`config.mk`:
```
export PLATFORM = ihp-sg13g2
export DESIGN_NAME = cacheline_burst_adaptor_flat
export DESIGN_NICKNAME = d
export VERILOG_FILES = /design/src/rtl/cacheline_burst_adaptor_pkg.sv /design/src/rtl/cacheline_burst_adaptor_if.sv /design/src/rtl/cacheline_burst_adaptor.sv /design/src/flat_wrapper.sv
export SDC_FILE = /design/constraint.sdc
export NUM_CORES = 1
export LEC_CHECK = 0
export ABC_AREA = 1
export BUFFER_PORTS_ARGS = -buffer_cell sg13g2_buf_2
export CORE_ASPECT_RATIO = 0.8
export CORE_MARGIN = 18
export CORE_UTILIZATION = 49
export CTS_CLUSTER_SIZE = 5
export DETAILED_ROUTE_END_ITERATION = 10
export PLACE_DENSITY = 0.79
export SLEW_MARGIN = 20
export SYNTH_ARGS = -nofsm -noshare
export SYNTH_HDL_FRONTEND = slang
export SYNTH_SLANG_ARGS = --single-unit
```
`constraint.sdc`:
```
create_clock -name clk -period 1.1 [get_ports clk]
set_clock_uncertainty 0.05 [all_clocks]
set_input_delay 0.275 -clock clk [delete_from_list [all_inputs] [get_ports clk]]
set_output_delay 0.275 -clock clk [all_outputs]
set_load 0.01 [all_outputs]
```
`src/rtl/cacheline_burst_adaptor_pkg.sv`:
```
// Shared cache constants and the line/burst adaptor state encoding.
package cacheline_burst_adaptor_pkg;

   localparam int LINE_W      = 256;
   localparam int BURST_W     = 64;
   localparam int BEATS       = 4;
   localparam int OFFSET_BITS = 5;
   localparam int ADDR_W      = 32;

   typedef enum logic [1:0] {
      IDLE = 2'd0,
      RD   = 2'd1,
      WR   = 2'd2,
      DONE = 2'd3
   } state_e;

endpackage

```
`src/rtl/cacheline_burst_adaptor_if.sv`:
```
// Cache-side request/line signals and memory-side burst signals of the adaptor.
// Handshake: the cache holds read_i/write_i until a one-cycle resp_o; the
// adaptor holds read_o/write_o for a whole burst and advances one beat on every
// cycle in which the memory raises resp_i (beat accepted on write, beat valid on read).
interface cacheline_burst_adaptor_if #(
   parameter int BURST_W = 64
);
   import cacheline_burst_adaptor_pkg::*;

   // cache side
   logic [LINE_W-1:0]  line_i;
   logic [LINE_W-1:0]  line_o;
   logic [ADDR_W-1:0]  address_i;
   logic               read_i;
   logic               write_i;
   logic               resp_o;
   // memory side
   logic [BURST_W-1:0] burst_i;
   logic [BURST_W-1:0] burst_o;
   logic [ADDR_W-1:0]  address_o;
   logic               read_o;
   logic               write_o;
   logic               resp_i;

   // the adaptor itself
   modport slave (
      input  line_i, address_i, read_i, write_i, burst_i, resp_i,
      output line_o, resp_o, burst_o, address_o, read_o, write_o
   );

   // the environment (cache + memory) around the adaptor
   modport master (
      output line_i, address_i, read_i, write_i, burst_i, resp_i,
      input  line_o, resp_o, burst_o, address_o, read_o, write_o
   );

endinterface

```
`src/rtl/cacheline_burst_adaptor.sv`:
```
// Turns a 256-bit cache line request into a 4-beat memory burst and back.
module cacheline_burst_adaptor #(
   parameter int BURST_W = 64,
   parameter int BEATS   = 4
) (
   input  logic                                  clk,
   input  logic                                  rst,
   cacheline_burst_adaptor_if.slave              bus,
   output cacheline_burst_adaptor_pkg::state_e   state_dbg
);
   import cacheline_burst_adaptor_pkg::*;

   localparam int                CNT_W    = $clog2(BEATS);
   localparam logic [CNT_W-1:0]  LAST_BEAT = CNT_W'(BEATS - 1);

   state_e                       state_q;
   state_e                       state_d;
   logic [CNT_W-1:0]             cnt_q;
   logic [ADDR_W-1:OFFSET_BITS]  addr_q;
   logic [LINE_W-1:0]            wline_q;
   logic [LINE_W-1:0]            rline_q;
   logic                         in_burst;
   logic                         beat;

   assign in_burst = (state_q == RD) || (state_q == WR);
   assign beat     = in_burst && bus.resp_i;

   // Next-state logic; a pending write wins over a pending read.
   always_comb begin
      state_d = state_q;
      case (state_q)
         IDLE: begin
            if (bus.write_i)     state_d = WR;
            else if (bus.read_i) state_d = RD;
         end
         RD, WR: begin
            if (bus.resp_i && (cnt_q == LAST_BEAT)) state_d = DONE;
         end
         DONE:    state_d = IDLE;
         default: state_d = IDLE;
      endcase
   end

   // State, request capture, beat counting and read-line assembly.
   always_ff @(posedge clk) begin
      if (rst) begin
         state_q <= IDLE;
         cnt_q   <= '0;
         addr_q  <= '0;
         wline_q <= '0;
         rline_q <= '0;
      end else begin
         state_q <= state_d;
         if (state_q == IDLE && (bus.write_i || bus.read_i)) begin
            addr_q <= bus.address_i[ADDR_W-1:OFFSET_BITS];
            cnt_q  <= '0;
            if (bus.write_i) wline_q <= bus.line_i;
         end
         if (beat) cnt_q <= cnt_q + 1'b1;
         if (state_q == RD && bus.resp_i)
            rline_q[cnt_q*BURST_W +: BURST_W] <= bus.burst_i;
      end
   end

   assign bus.read_o    = (state_q == RD);
   assign bus.write_o   = (state_q == WR);
   assign bus.resp_o    = (state_q == DONE);
   assign bus.address_o = {addr_q, {OFFSET_BITS{1'b0}}};
   assign bus.burst_o   = wline_q[cnt_q*BURST_W +: BURST_W];
   assign bus.line_o    = rline_q;
   assign state_dbg     = state_q;

endmodule
```
`src/flat_wrapper.sv`:
```
// flat-port wrapper written by rule: the top's interface ports become plain ports
module cacheline_burst_adaptor_flat import cacheline_burst_adaptor_pkg::*;
#(
   parameter int BURST_W = 64,
   parameter int BEATS   = 4
)
  (clk, rst, state_dbg, bus_line_i, bus_address_i, bus_read_i, bus_write_i, bus_burst_i, bus_resp_i, bus_line_o, bus_resp_o, bus_burst_o, bus_address_o, bus_read_o, bus_write_o);
  cacheline_burst_adaptor_if #(.BURST_W(BURST_W)) bus_i ();
  input  logic clk;
  input  logic rst;
  output cacheline_burst_adaptor_pkg::state_e state_dbg;
  input wire logic [$bits(bus_i.line_i)-1:0] bus_line_i;
  input wire logic [$bits(bus_i.address_i)-1:0] bus_address_i;
  input wire logic [$bits(bus_i.read_i)-1:0] bus_read_i;
  input wire logic [$bits(bus_i.write_i)-1:0] bus_write_i;
  input wire logic [$bits(bus_i.burst_i)-1:0] bus_burst_i;
  input wire logic [$bits(bus_i.resp_i)-1:0] bus_resp_i;
  output wire logic [$bits(bus_i.line_o)-1:0] bus_line_o;
  output wire logic [$bits(bus_i.resp_o)-1:0] bus_resp_o;
  output wire logic [$bits(bus_i.burst_o)-1:0] bus_burst_o;
  output wire logic [$bits(bus_i.address_o)-1:0] bus_address_o;
  output wire logic [$bits(bus_i.read_o)-1:0] bus_read_o;
  output wire logic [$bits(bus_i.write_o)-1:0] bus_write_o;
  assign bus_i.line_i = bus_line_i;
  assign bus_i.address_i = bus_address_i;
  assign bus_i.read_i = bus_read_i;
  assign bus_i.write_i = bus_write_i;
  assign bus_i.burst_i = bus_burst_i;
  assign bus_i.resp_i = bus_resp_i;
  assign bus_line_o = bus_i.line_o;
  assign bus_resp_o = bus_i.resp_o;
  assign bus_burst_o = bus_i.burst_o;
  assign bus_address_o = bus_i.address_o;
  assign bus_read_o = bus_i.read_o;
  assign bus_write_o = bus_i.write_o;
  cacheline_burst_adaptor #(.BURST_W(BURST_W), .BEATS(BEATS)) u_core (.clk(clk), .rst(rst), .bus(bus_i), .state_dbg(state_dbg));
endmodule
```
# After elaboration in Yosys (flattened, before gate mapping)
# Cells that the tools add are included.
[totals] register_bits=543 latchBits=0 ramBits=0 romBits=0 input_bits=357 wordCells=34 memories=0
[op_classes] add_sub_neg=2 mul=0 div=0 n_lt_le_gt_ge=0 eq_ne=6 shifts=3 mux=7 n_bitwise=0 reduce_logical=11
[op_table] cell="256-bit bitwise mux" count=1
[op_table] cell="64-bit by 34-bit variable shift with 256-bit output, first input constant" count=1
[op_table] cell="256-bit by 9-bit variable part select with 64-bit output" count=1
[op_table] cell="64-bit by 34-bit variable part select with 256-bit output" count=1
[op_table] cell="8-bit negator with 34-bit output" count=1
[op_table] cell="2-bit 2-to-1 mux" count=5
[op_table] cell="2-bit equality test, second input constant" count=3
[op_table] cell="2-bit one-hot mux with 3 select lines" count=1
[op_table] cell="1-bit logical AND" count=4
[op_table] cell="2-bit AND reduction" count=2
[op_table] cell="3-bit inequality test, second input constant" count=1
[op_table] cell="2-bit by 1-bit adder with 2-bit output, second input constant" count=1
[op_table] cell="2-bit by 1-bit equality test with 1-bit output, second input constant" count=1
[op_table] cell="2-bit zero test" count=1
[op_table] cell="1-bit logical OR" count=2
[op_table] cell="2-bit by 1-bit inequality test with 1-bit output, second input constant" count=1
[op_table] cell="2-bit nonzero test" count=1
[op_table] cell="2-bit OR reduction" count=1

# Depth between registers and ports, before layout
# Gate-level depths: netlist of run 1.
[depth] word_depth=4 ltp_mapped=10 depth_no_buf=7

# Worst setup path before layout of run 1
# No wires, ideal clock.
[synth_timing] kind="register -> register" start="register u_core.state_q[0] (netlist: u_core.state_dbg[0])" end="register u_core.rline_q[105] (netlist: u_core.bus.line_o[105])" setup_time_ps=128 arrival_time_ps=914 required_time_ps=922 slack_ps=8 stages_incl_launch_ff=10 n_path_buf=3 synth_period_minus_slack_ps=1092 cell_sequence="dfrbpq_1 buf_8 inv_4 nor2_2 nand2_2 nor2b_2 buf_8 buf_16 nor2_2 nor3_2"
[synth_between] elab_chain_cells=2
[synth_rtl] item="from (decl)" line_no="cacheline_burst_adaptor.sv:16" text="state_e state_q;"
[synth_rtl] item="from (signal assigned)" line_no="cacheline_burst_adaptor.sv:53" text="state_q <= state_d;"
[synth_rtl] item="2-bit by 1-bit equality test with 1-bit output"
[synth_rtl] item="named net bus_read_o" line_no="flat_wrapper.sv:22" text="output wire logic [$bits(bus_i.read_o)-1:0] bus_read_o;"
[synth_rtl] item="1-bit logical AND" line_no="cacheline_burst_adaptor.sv:60" text="if (state_q == RD && bus.resp_i)"
[synth_rtl] item="to (signal, indexed assignment)" line_no="cacheline_burst_adaptor.sv:61" text="rline_q[cnt_q*BURST_W +: BURST_W] <= bus.burst_i;"
[synth_rtl] item="to (decl)" line_no="cacheline_burst_adaptor.sv:21" text="logic [LINE_W-1:0] rline_q;"
# The timed path passes the listed nets, and every way through them passes these cells.
# A chain may end at the register's enable or synchronous reset.

# Worst setup path after layout of run 1
[layout_timing] start="register u_core.cnt_q[0]" end="output bus_burst_o[8]"
[layout_between] elab_chain_cells=1
[layout_rtl] item="from (decl)" line_no="cacheline_burst_adaptor.sv:18" text="logic [CNT_W-1:0] cnt_q;"
[layout_rtl] item="from (signal assigned)" line_no="cacheline_burst_adaptor.sv:59" text="if (beat) cnt_q <= cnt_q + 1'b1;"
[layout_rtl] item="256-bit by 9-bit variable part select with 64-bit output" line_no="cacheline_burst_adaptor.sv:69" text="assign bus.burst_o = wline_q[cnt_q*BURST_W +: BURST_W];"
[layout_rtl] item="to (decl)" line_no="flat_wrapper.sv:20" text="output wire logic [$bits(bus_i.burst_o)-1:0] bus_burst_o;"
# No other way between the ends.

==> results of run 1 <==
[cell type report]
cell class | instances | area, µm²
Timing Repair Buffer | 1285 | 18830
Inverter | 420 | 2328
Multi-Input combinational cell | 1438 | 14720
Clock buffer | 129 | 5851
Tie cell | 548 | 3977
Sequential cell | 543 | 26610
Fill cell | 3268 | 21610
Clock inverter | 1 | 7.258
[routing by layer]
layer / vias up / part of all wire (%) / global-route usage, %
Metal5: - / 0.053 / 0.002871
Metal4: 19 / 12 / 2.375
Metal3: 1700 / 34 / 18.20
Metal2: 12430 / 54 / 38.03
Metal1: 12070 / - / -
[what timing repair did]
item / CTS / global route
gates resized for setup: 216 / 308
pin swaps: 58 / 139
endpoints found under the setup margin: 545 / 610
setup buffers: 72 / 76
[cells in the final DEF (no fill, tap or decap), drive strengths merged]
cell type / n
xnor2: 1
dfrbpq: 543
buf: 1414
nand4: 1
nor3: 128
nor2: 264
nor2b: 3
tielo: 5
a21oi: 416
tiehi: 543
nand2: 79
xor2: 1
a22oi: 126
o21ai: 414
inv: 421
nand3: 5
[logic make-up (layout without fill, tap and decap cells)]
logic type | count (synthesis) | in the layout
buffers and inverters | 643 | 1835
flip-flops | 543 | 543
AND/OR/NAND/NOR | 480 | 480
AO/OA/AOI/OAI | 956 | 956
XOR/XNOR | 2 | 2
other | 2 | 548
[state kept, by name, summed over array words and instances (netlist names)]
signal             cells
u_core.addr_q         27
u_core.bus.line_o    256
u_core.cnt_q           2
u_core.state_dbg       2
u_core.wline_q       256
[Yosys cell counts]
library cell    n  share of area, %
buf_16         25               2.4
buf_4          54               1.7
tielo           1             0.016
o21ai_1       414               8.0
nor3_1          8              0.16
nand2_1        78               1.2
buf_1          59              0.91
nor2_1         21              0.33
a22oi_1       126               2.9
dfrbpq_1      543                57
inv_2           2             0.031
nand4_1         1             0.023
xor2_1          1             0.031
nor2b_1         1             0.019
nor2b_2         2             0.054
nand2_2         1             0.023
inv_4           1             0.023
xnor2_1         1             0.031
nor2_2        243               5.7
buf_8          24               1.2
nor3_2        120               4.2
inv_1         417               4.9
tiehi           1             0.016
nand3_1         5             0.097
a21oi_1       416               8.1
buf_2          61               1.2
[report_power, final]
group,switching (W),internal [W],total [W]
combinational,0.00826,0.00954,0.0178
clock,0.00732,0.0170,0.0243
sequential,0.00134,0.0316,0.0329
[per-stage QoR]
step | cell area [µm²] | setup WS (ps) | power, W
floorplan | 50770 | 8.056 | 0.03887
global placement | 59840 | -174.4 | 0.04466
detailed placement | 59900 | -379.9 | 0.04506
CTS | 68420 | -525.7 | 0.07138
global route | 72320 | -610.1 | 0.07709
finish | 72320 | -493.8 | 0.07500
[critical path, cell delays in order, from the launching register on]
cell and delay, ps:
dfrbpq_2 190, buf_8 80, nand2_2 50, inv_4 40, buf_16 80, buf_16 80
buf_1 80, a22oi_1 120, nand2_2 100, buf_2 110
[worst paths after layout]
| path | start | endpoint | slack, ps | cells past startpoint |
|---|---|---|---|---|
| setup / recovery | u_core.cnt_q[0] | bus_burst_o[8] | -490 | 9 |
| hold / removal | bus_line_i[87] | u_core.wline_q[87] | 90 | 3 |
| setup reg to reg | u_core.cnt_q[0] | u_core.cnt_q[0] | -410 | 19 |
| hold reg to reg | u_core.addr_q[22] | u_core.addr_q[22] | 230 | 2 |
==> flow_summary.yaml, run 1 <==
floorplan:
  die_h_um: 312.4
  num_io_pins: 714
  die_w_um: 381.5
  rows: 72
  n_tap_cell: 0
  fp.dieArea_um2: 119200
  start_util_pct: 49.83
  core_um2: 93930
route:
  avgRoutedWirePerCell_um: 33.76
  drt_wl_total_um: 147300
  wl_metal3_um: 50640
  vias_per_cell: 6.007
  dr.pass1.iters: 5
  drt_iter0_drc: 2774
  vias: 26220
  metal4_wirelength_um: 17660
  metal2_length_um: 78970
  postRouteAntennaNets: 0
  drc: 0
timing:
  finalCritPeriodShare_pct: 144.9
  final_max_slew_viol_count: 0
  fmax_ghz: 0.6274
  finalHoldViolCount: 0
  rsz0062_at_grt: "true"
  relSlewSlack_pct: 88.48
  holdWs_ps: 91.39
  setup_violations: 603
  worst_slew_pin_slew_ps: 288.9
  setup_ws_ps: -493.8
  period_needed_ps: 1594
  drv_fanout: 1
  tns_ps: -93560
cts:
  clock-sinks: 543
  cts_htree_levels: 4
  clockRootBuffer: "buf_16"
  clock_path_buffers: 3
  cts_tree: "built"
  insertion_delay_ps: 340
  cts_buffers: 126
  clk_pin_slew_ps: 20
  holdBufCountCts: 0
yosys:
  synth_seq_cells: 543
  synth_comb_area_leader: "compound AO/OA/AOI/OAI gates"
  syn-cell-area_um2: 46800
  yosysSeqAreaShare_pct: 56.84
  synthCells: 2626
  ys_warn_count: 1
  syn_area_per_cell_um2: 17.82
  synth-compound-area-share_pct: 19.01
  ys_types: 26
  synth-xor-area-share_pct: 0.06203
  muxShareOfSynthArea_pct: 0
  synthSimpleGateAreaFrac_pct: 11.75
global_route:
  grt_max_degree: 17
  grt_pass1_wl_um: 193800
  grt_util_all_layers_pct: 14.13
  grt_pass1_vias: 24360
  grt_antenna_before_repair: 1
  grt_overflow: 0
setup_path:
  critical_path_required_ps: 770
  crit_path_end_kind: "output port"
  start_kind: "flop"
  crit_type: "flop to output port"
  arrival_ps: 1270
  path_max_fanout: 8
flow_run:
  max_cap_violations: 0
placed_design:
  dp_hpwl_um: 100100
  gp_congestion: 0.5139
  port-buffer-count: 703
  dp_cells: 4115
finish:
  n_antenna_cell: 0
  area_growth_pct: 54.52
  drive_gt1_share_pct: 38.04
  final_cells: 4364
  fin_nets: 4719
  utilization_pct: 77.00
outcome:
  outcome: "finished, violations left"
  violations: "fanout limit, setup timing"
hold_path:
  hold_path.class: "input pin to flop"
power:
  pwr_density_cell_nw_per_um2: 1037
  peakVddDrop_mv: 26.15
  leakage_nw: 2199
(Power assumes the default switching activity.)
==> inputs of run 2 (changes only) <==
Settings changed: ABC_AREA 1 to default, CORE_MARGIN 18 to 24, CORE_UTILIZATION 49 to 45, PLACE_DENSITY 0.79 to 0.72.
==> run 2 against run 1 <==
  * The flow still finishes with violations (fanout limit, setup timing)
  * Highest routed layer unchanged
  * First-iteration DRC count decreased by 48%
  * Synthesized cell count decreased by 5.9%
  * Design area increased by 3.5%
  * Combinational power decreased by 72%
  * Setup slack improved by 59 ps
  * Fmax increased by 3.8%
  * Routed wire length decreased by 6.1%
  * Power decreased by 24%
==> flow_summary.yaml, run 2 <==
yosys:
  synthCells: 2472
  ys_warn_count: 1
  ys_top_cells_by_count: "nand2_1, dfrbpq_1, a21oi_2"
  ys_types: 30
  synth_area_leaders: "dfrbpq_1, a21oi_2, nand2_1"
  synth_most_common_cell: "nand2_1"
  syn_area_per_cell_um2: 20.55
  yosysSeqAreaShare_pct: 52.37
  synth_seq_cells: 543
  syn-cell-area_um2: 50790
  yosysTopAreaCell: "dfrbpq_1"
  ys.flop_type: "dfrbpq_1"
  synth_top_area_share_pct: 52.37
floorplan:
  die_h_um: 348.5
  core_um2: 110700
  fp.dieArea_um2: 147600
  die_w_um: 423.6
  start_util_pct: 45.90
  rows: 78
  num_io_pins: 714
  n_tap_cell: 0
cts:
  clock_path_buffers: 3
  clk_pin_slew_ps: 20
  cts_tree: "built"
  cts_buffers: 126
  cts_htree_levels: 4
  clockRootBuffer: "buf_16"
  insertion_delay_ps: 340
  clock-sinks: 543
global_route:
  grt_max_degree: 17
  grt_util_all_layers_pct: 11.75
  grt_pass1_vias: 24060
  grt_overflow: 0
  grt_antenna_before_repair: 0
  grt_pass1_wl_um: 196500
setup_path:
  critical_path_required_ps: 770
  arrival_ps: 1210
  crit_path_end_kind: "output port"
  rr_startpoint: "u_core.cnt_q[0]"
  r2r_end: "u_core.bus.line_o[120]"
  critPathMaxStageDelay_ps: 280
  cp_common_cell: "buf_16"
  start_kind: "flop"
  r2r_slack_ps: -220
  cp_slowest_cell: "mux4_1"
  crit_chain: "buf_16 -> buf_16 -> buf_16 -> mux4_1 -> buf_2"
  crit_type: "flop to output port"
  path_max_fanout: 7
  critPathLaunch: "u_core.cnt_q[0]"
  r2r_cells: 10
timing:
  relSlewSlack_pct: 90.65
  finalCritPeriodShare_pct: 139.5
  fmax_ghz: 0.6516
  drv_fanout: 1
  holdWs_ps: 49.63
  worst_slew_pin_slew_ps: 234.4
  finalHoldViolCount: 0
  setup_violations: 605
  final_max_slew_viol_count: 0
  rsz0062_at_grt: "true"
  setup_ws_ps: -434.7
  period_needed_ps: 1535
route:
  dr.pass1.iters: 5
  vias: 23280
  avgRoutedWirePerCell_um: 32.41
  vias_per_cell: 5.450
  postRouteAntennaNets: 0
  drt_iter0_drc: 1446
  drc: 0
  drt_wl_total_um: 138400
finish:
  design_area_um2: 74830
  final_common_cell: "buf_2"
  drive_gt1_share_pct: 49.78
  fillerInstances: 4763
  multi_input_area_um2: 19690
  fin_nets: 4626
  final_cell_mix: "buf_2, nand2_1, tiehi, dfrbpq_1, nand2_2"
  utilization_pct: 67.62
  area_growth_pct: 47.32
  regArea_um2: 26610
  n_antenna_cell: 0
outcome:
  violations: "fanout limit, setup timing"
  outcome: "finished, violations left"
power:
  peakVddDrop_mv: 22.70
  pwr_density_cell_nw_per_um2: 762.4
  leakage_nw: 3031
hold_path:
  hp-start: "bus_line_i[146]"
  whs_path_depth: 3
  holdPathEnd: "u_core.wline_q[146]"
  hold_path.class: "input pin to flop"
placed_design:
  dp_hpwl_um: 107300
  gp_congestion: 0.5457
  dpl_cell_area_um2: 63150
  post-place-ws_ps: -298.9
  port-buffer-count: 703
flow_run:
  max_cap_violations: 0
-- run 2: cell count changes after synthesis, sizes merged, moves of 5 or more --
cell / delta
nand2: +1001
nor2: -261
buf: -14
a21oi: +127
mux4: +64
nor3: -126
nand2b: +5
o21ai: -412
a22oi: -126
inv: -419
-- run 2: final cells by class --
| cell class | count | area share, % |
|---|---|---|
| clock inverters | 1 | 0.009699 |
| multi-input cells | 1717 | 26.31 |
| clock buffers | 129 | 7.820 |
| repair buffers | 1332 | 24.98 |
| tie cells | 548 | 5.315 |
| flip-flops and latches | 543 | 35.56 |
| inverters | 1 | 0.007274 |
-- run 2: metal layers --
metal | GRT usage, % | up-vias | wire, µm
Metal5 | 0 | - | 2
Metal4 | 0.2847 | 2 | 5121
Metal3 | 16.38 | 572 | 52730
Metal2 | 31.84 | 10930 | 80560
Metal1 | - | 11770 | -
-- run 2: metrics by stage --
step / TNS, ps / instances / power (W)
after CTS: -64240 / 4245 / 0.05694
after global placement: -74580 / 3933 / 0.03227
after global routing: -135960 / 4271 / 0.05840
after detailed placement: -86190 / 3935 / 0.03234
final: -85120 / 4271 / 0.05705
after floorplan: -641.3 / 3018 / 0.03070
-- run 2: critical path, delay by kind of cell (launching register included) --
kind,cells,cell delay (ps)
buffers and inverters,4,380
flip-flops,1,200
multiplexers,1,280
-- run 2: cell families (layout without fill, tap and decap cells) --
family / Yosys count / in the layout / share of synthesized area [%]
AO/OA/AOI/OAI: 547 / 547 / 14.35
multiplexers: 64 / 64 / 4.801
other: 2 / 548 / 0.02858
AND/OR/NAND/NOR: 1106 / 1106 / 18.73
buffers and inverters: 210 / 1463 / 9.723
flip-flops: 543 / 543 / 52.37
-- run 2: power breakdown --
part	internal, W	total [W]	switching, W
Sequential	0.0277	0.0279	0.000251
Clock	0.0170	0.0241	0.00711
Combinational	0.00262	0.00505	0.00243
Total	0.0473	0.0570	0.00979
-- run 2: how the worst max path moves through the flow --
stage	endpoint	cells past startpoint	slack [ps]
5_1_grt	bus_burst_o[20]	5	-550
3_3_place_gp	u_core.bus.line_o[76]	8	-250
4_1_cts	bus_burst_o[43]	5	-480
6_report	bus_burst_o[43]	5	-430
2_1_floorplan	u_core.bus.line_o[100]	8	-9
3_5_place_dp	u_core.wline_q[55]	7	-300
-- run 2: timing repair --
| item | in CTS | in global routing |
|---|---|---|
| hold buffers | 159 | 17 |
| endpoints found under the setup margin | 511 | 614 |
| hold endpoints to repair | 161 | 17 |
| pin swaps | 65 | 8 |
| setup buffers | 21 | 9 |
| gates resized for setup | 242 | 60 |
==> inputs of run 3 (changes only) <==
Settings changed: ABC_AREA from default to 1, PLACE_DENSITY 0.72 to 0.73.
==> run 3 against run 2 <==
  * Critical path depth up 1
  * Clock-buffer cell count stayed put
  * Flip-flop and latch count is the same
  * Register-to-register slack improved by 40 ps
  * Largest power group unchanged
  * Die area shrank 6.9%
  * Non-clock buffer count shrank 146
  * The flow still finishes with violations (fanout limit, setup timing)
  * Sequential share of layout area up 4.0 points
  * Core utilization is 1.9 points lower
==> flow_summary.yaml, run 3 (same netlist as run 1, synthesis figures left out) <==
outcome:
  outcome: "finished, violations left"
  violations: "fanout limit, setup timing"
route:
  metal2_length_um: 74290
  metal4_wirelength_um: 8235
  drc: 0
  vias: 23370
  postRouteAntennaNets: 0
  drt_iter0_drc: 1662
  vias_per_cell: 5.480
  avgRoutedWirePerCell_um: 30.01
  drt_wl_total_um: 128000
  dr.pass1.iters: 5
  wl_metal3_um: 45410
setup_path:
  crit_chain: "nor2_1 -> buf_8 -> buf_1 -> a22oi_1 -> nand2_1 -> buf_2"
  cp_top_family: "buffers and inverters"
  start_kind: "flop"
  critPathLaunch: "u_core.cnt_q[0]"
  critPathMaxStageDelay_ps: 200
  path_buf_inv: 3
  crit_path_end_kind: "output port"
  critical_path_required_ps: 770
  arrival_ps: 1240
  rr_startpoint: "u_core.state_dbg[0]"
  crit_type: "flop to output port"
  path_max_fanout: 8
  cp_slowest_cell: "dfrbpq_2"
finish:
  final_common_cell: "buf_2"
  drive_gt1_share_pct: 35.76
  utilization_pct: 65.76
  design_area_um2: 67200
  area_growth_pct: 43.58
  final_cells: 4265
  final_cell_mix: "buf_2, tiehi, dfrbpq_1, a21oi_1, inv_1"
  n_antenna_cell: 0
  fillerInstances: 4827
  fin_nets: 4620
global_route:
  grt_pass1_wl_um: 182900
  grt_util_all_layers_pct: 11.75
  grt_overflow: 0
  grt_max_degree: 17
  grt_antenna_before_repair: 0
  grt_pass1_vias: 23300
cts:
  clockRootBuffer: "buf_16"
  clock-sinks: 543
  clk_pin_slew_ps: 20
  cts_htree_levels: 4
  holdBufCountCts: 0
  insertion_delay_ps: 340
  cts_tree: "built"
  cts_buffers: 126
  clock_path_buffers: 3
floorplan:
  start_util_pct: 45.80
  num_io_pins: 714
  fp.dieArea_um2: 137500
  die_h_um: 336.5
  n_tap_cell: 0
  die_w_um: 408.6
  core_um2: 102200
  rows: 75
timing:
  drv_fanout: 1
  tns_ps: -43540
  fmax_ghz: 0.6409
  relSlewSlack_pct: 89.80
  setup_ws_ps: -460.3
  rsz0062_at_grt: "true"
  finalCritPeriodShare_pct: 141.8
  final_max_slew_viol_count: 0
  period_needed_ps: 1560
  setup_violations: 352
  finalHoldViolCount: 0
  worst_slew_pin_slew_ps: 255.7
placed_design:
  dp_hpwl_um: 103500
  dp_cells: 4125
  post-place-ws_ps: -320.7
  port-buffer-count: 703
  gp_congestion: 0.5163
  dpl_cell_area_um2: 60100
hold_path:
  hold_path.class: "input pin to flop"
  hp-start: "bus_address_i[12]"
power:
  pwr_density_cell_nw_per_um2: 1039
  peakVddDrop_mv: 34.39
  leakage_nw: 2783
flow_run:
  max_cap_violations: 0
## run 3: path summary, 6_finish.rpt
kind                             to  slack, ps  cells after the start
min reg2reg  u_core.bus.line_o[224]        230                      2
max                  bus_burst_o[3]       -460                      6
max reg2reg     u_core.wline_q[225]       -180                      9
min               u_core.addr_q[12]         80                      3
## run 3: final cells by class
class / count / area (µm²) / share of cell area, %
multi-input cells: 1438 / 14520 / 21.61
tie cells: 548 / 3977 / 5.918
clock buffers: 129 / 5851 / 8.708
inverters: 420 / 2321 / 3.453
repair buffers: 1186 / 13910 / 20.71
flip-flops and latches: 543 / 26610 / 39.59
clock inverters: 1 / 7.258 / 0.01080
## run 3: per-stage QoR
step           power [W]  hold WS (ps)
4_1_cts          0.06969         3.318
6_report         0.06983         80.91
5_1_grt          0.07218         10.30
3_5_place_dp     0.04510         226.6
2_1_floorplan    0.03887         216.1
3_3_place_gp     0.04476         223.3
## run 3: routing by layer
metal	vias up	global-route usage, %	part of all wire (%)
Metal2	10780	32.66	58
Metal4	8	0.9323	6.4
Metal3	741	15.31	35
Metal5	-	0	0.040
Metal1	11850	-	-
## run 3: what timing repair did
action	in CTS	in global routing
setup endpoints to repair	548	591
pin swaps	29	34
gates resized for setup	98	24
setup buffers	5	7
endpoints found under the hold margin	0	0
## run 3: power breakdown
part           internal, W  total [W]  switching, W
sequential          0.0316     0.0328       0.00124
combinational      0.00604     0.0130       0.00693
clock               0.0170     0.0240       0.00708
total               0.0546     0.0698        0.0152
## run 3: worst register-to-register path, stage delays in order, from the launching register on
cell and delay, ps:
dfrbpq_1 230, nor2_2 90, nand2_2 90, buf_8 120, buf_1 110, buf_8 80
buf_1 100, buf_2 130, o21ai_1 120, a21oi_1 50
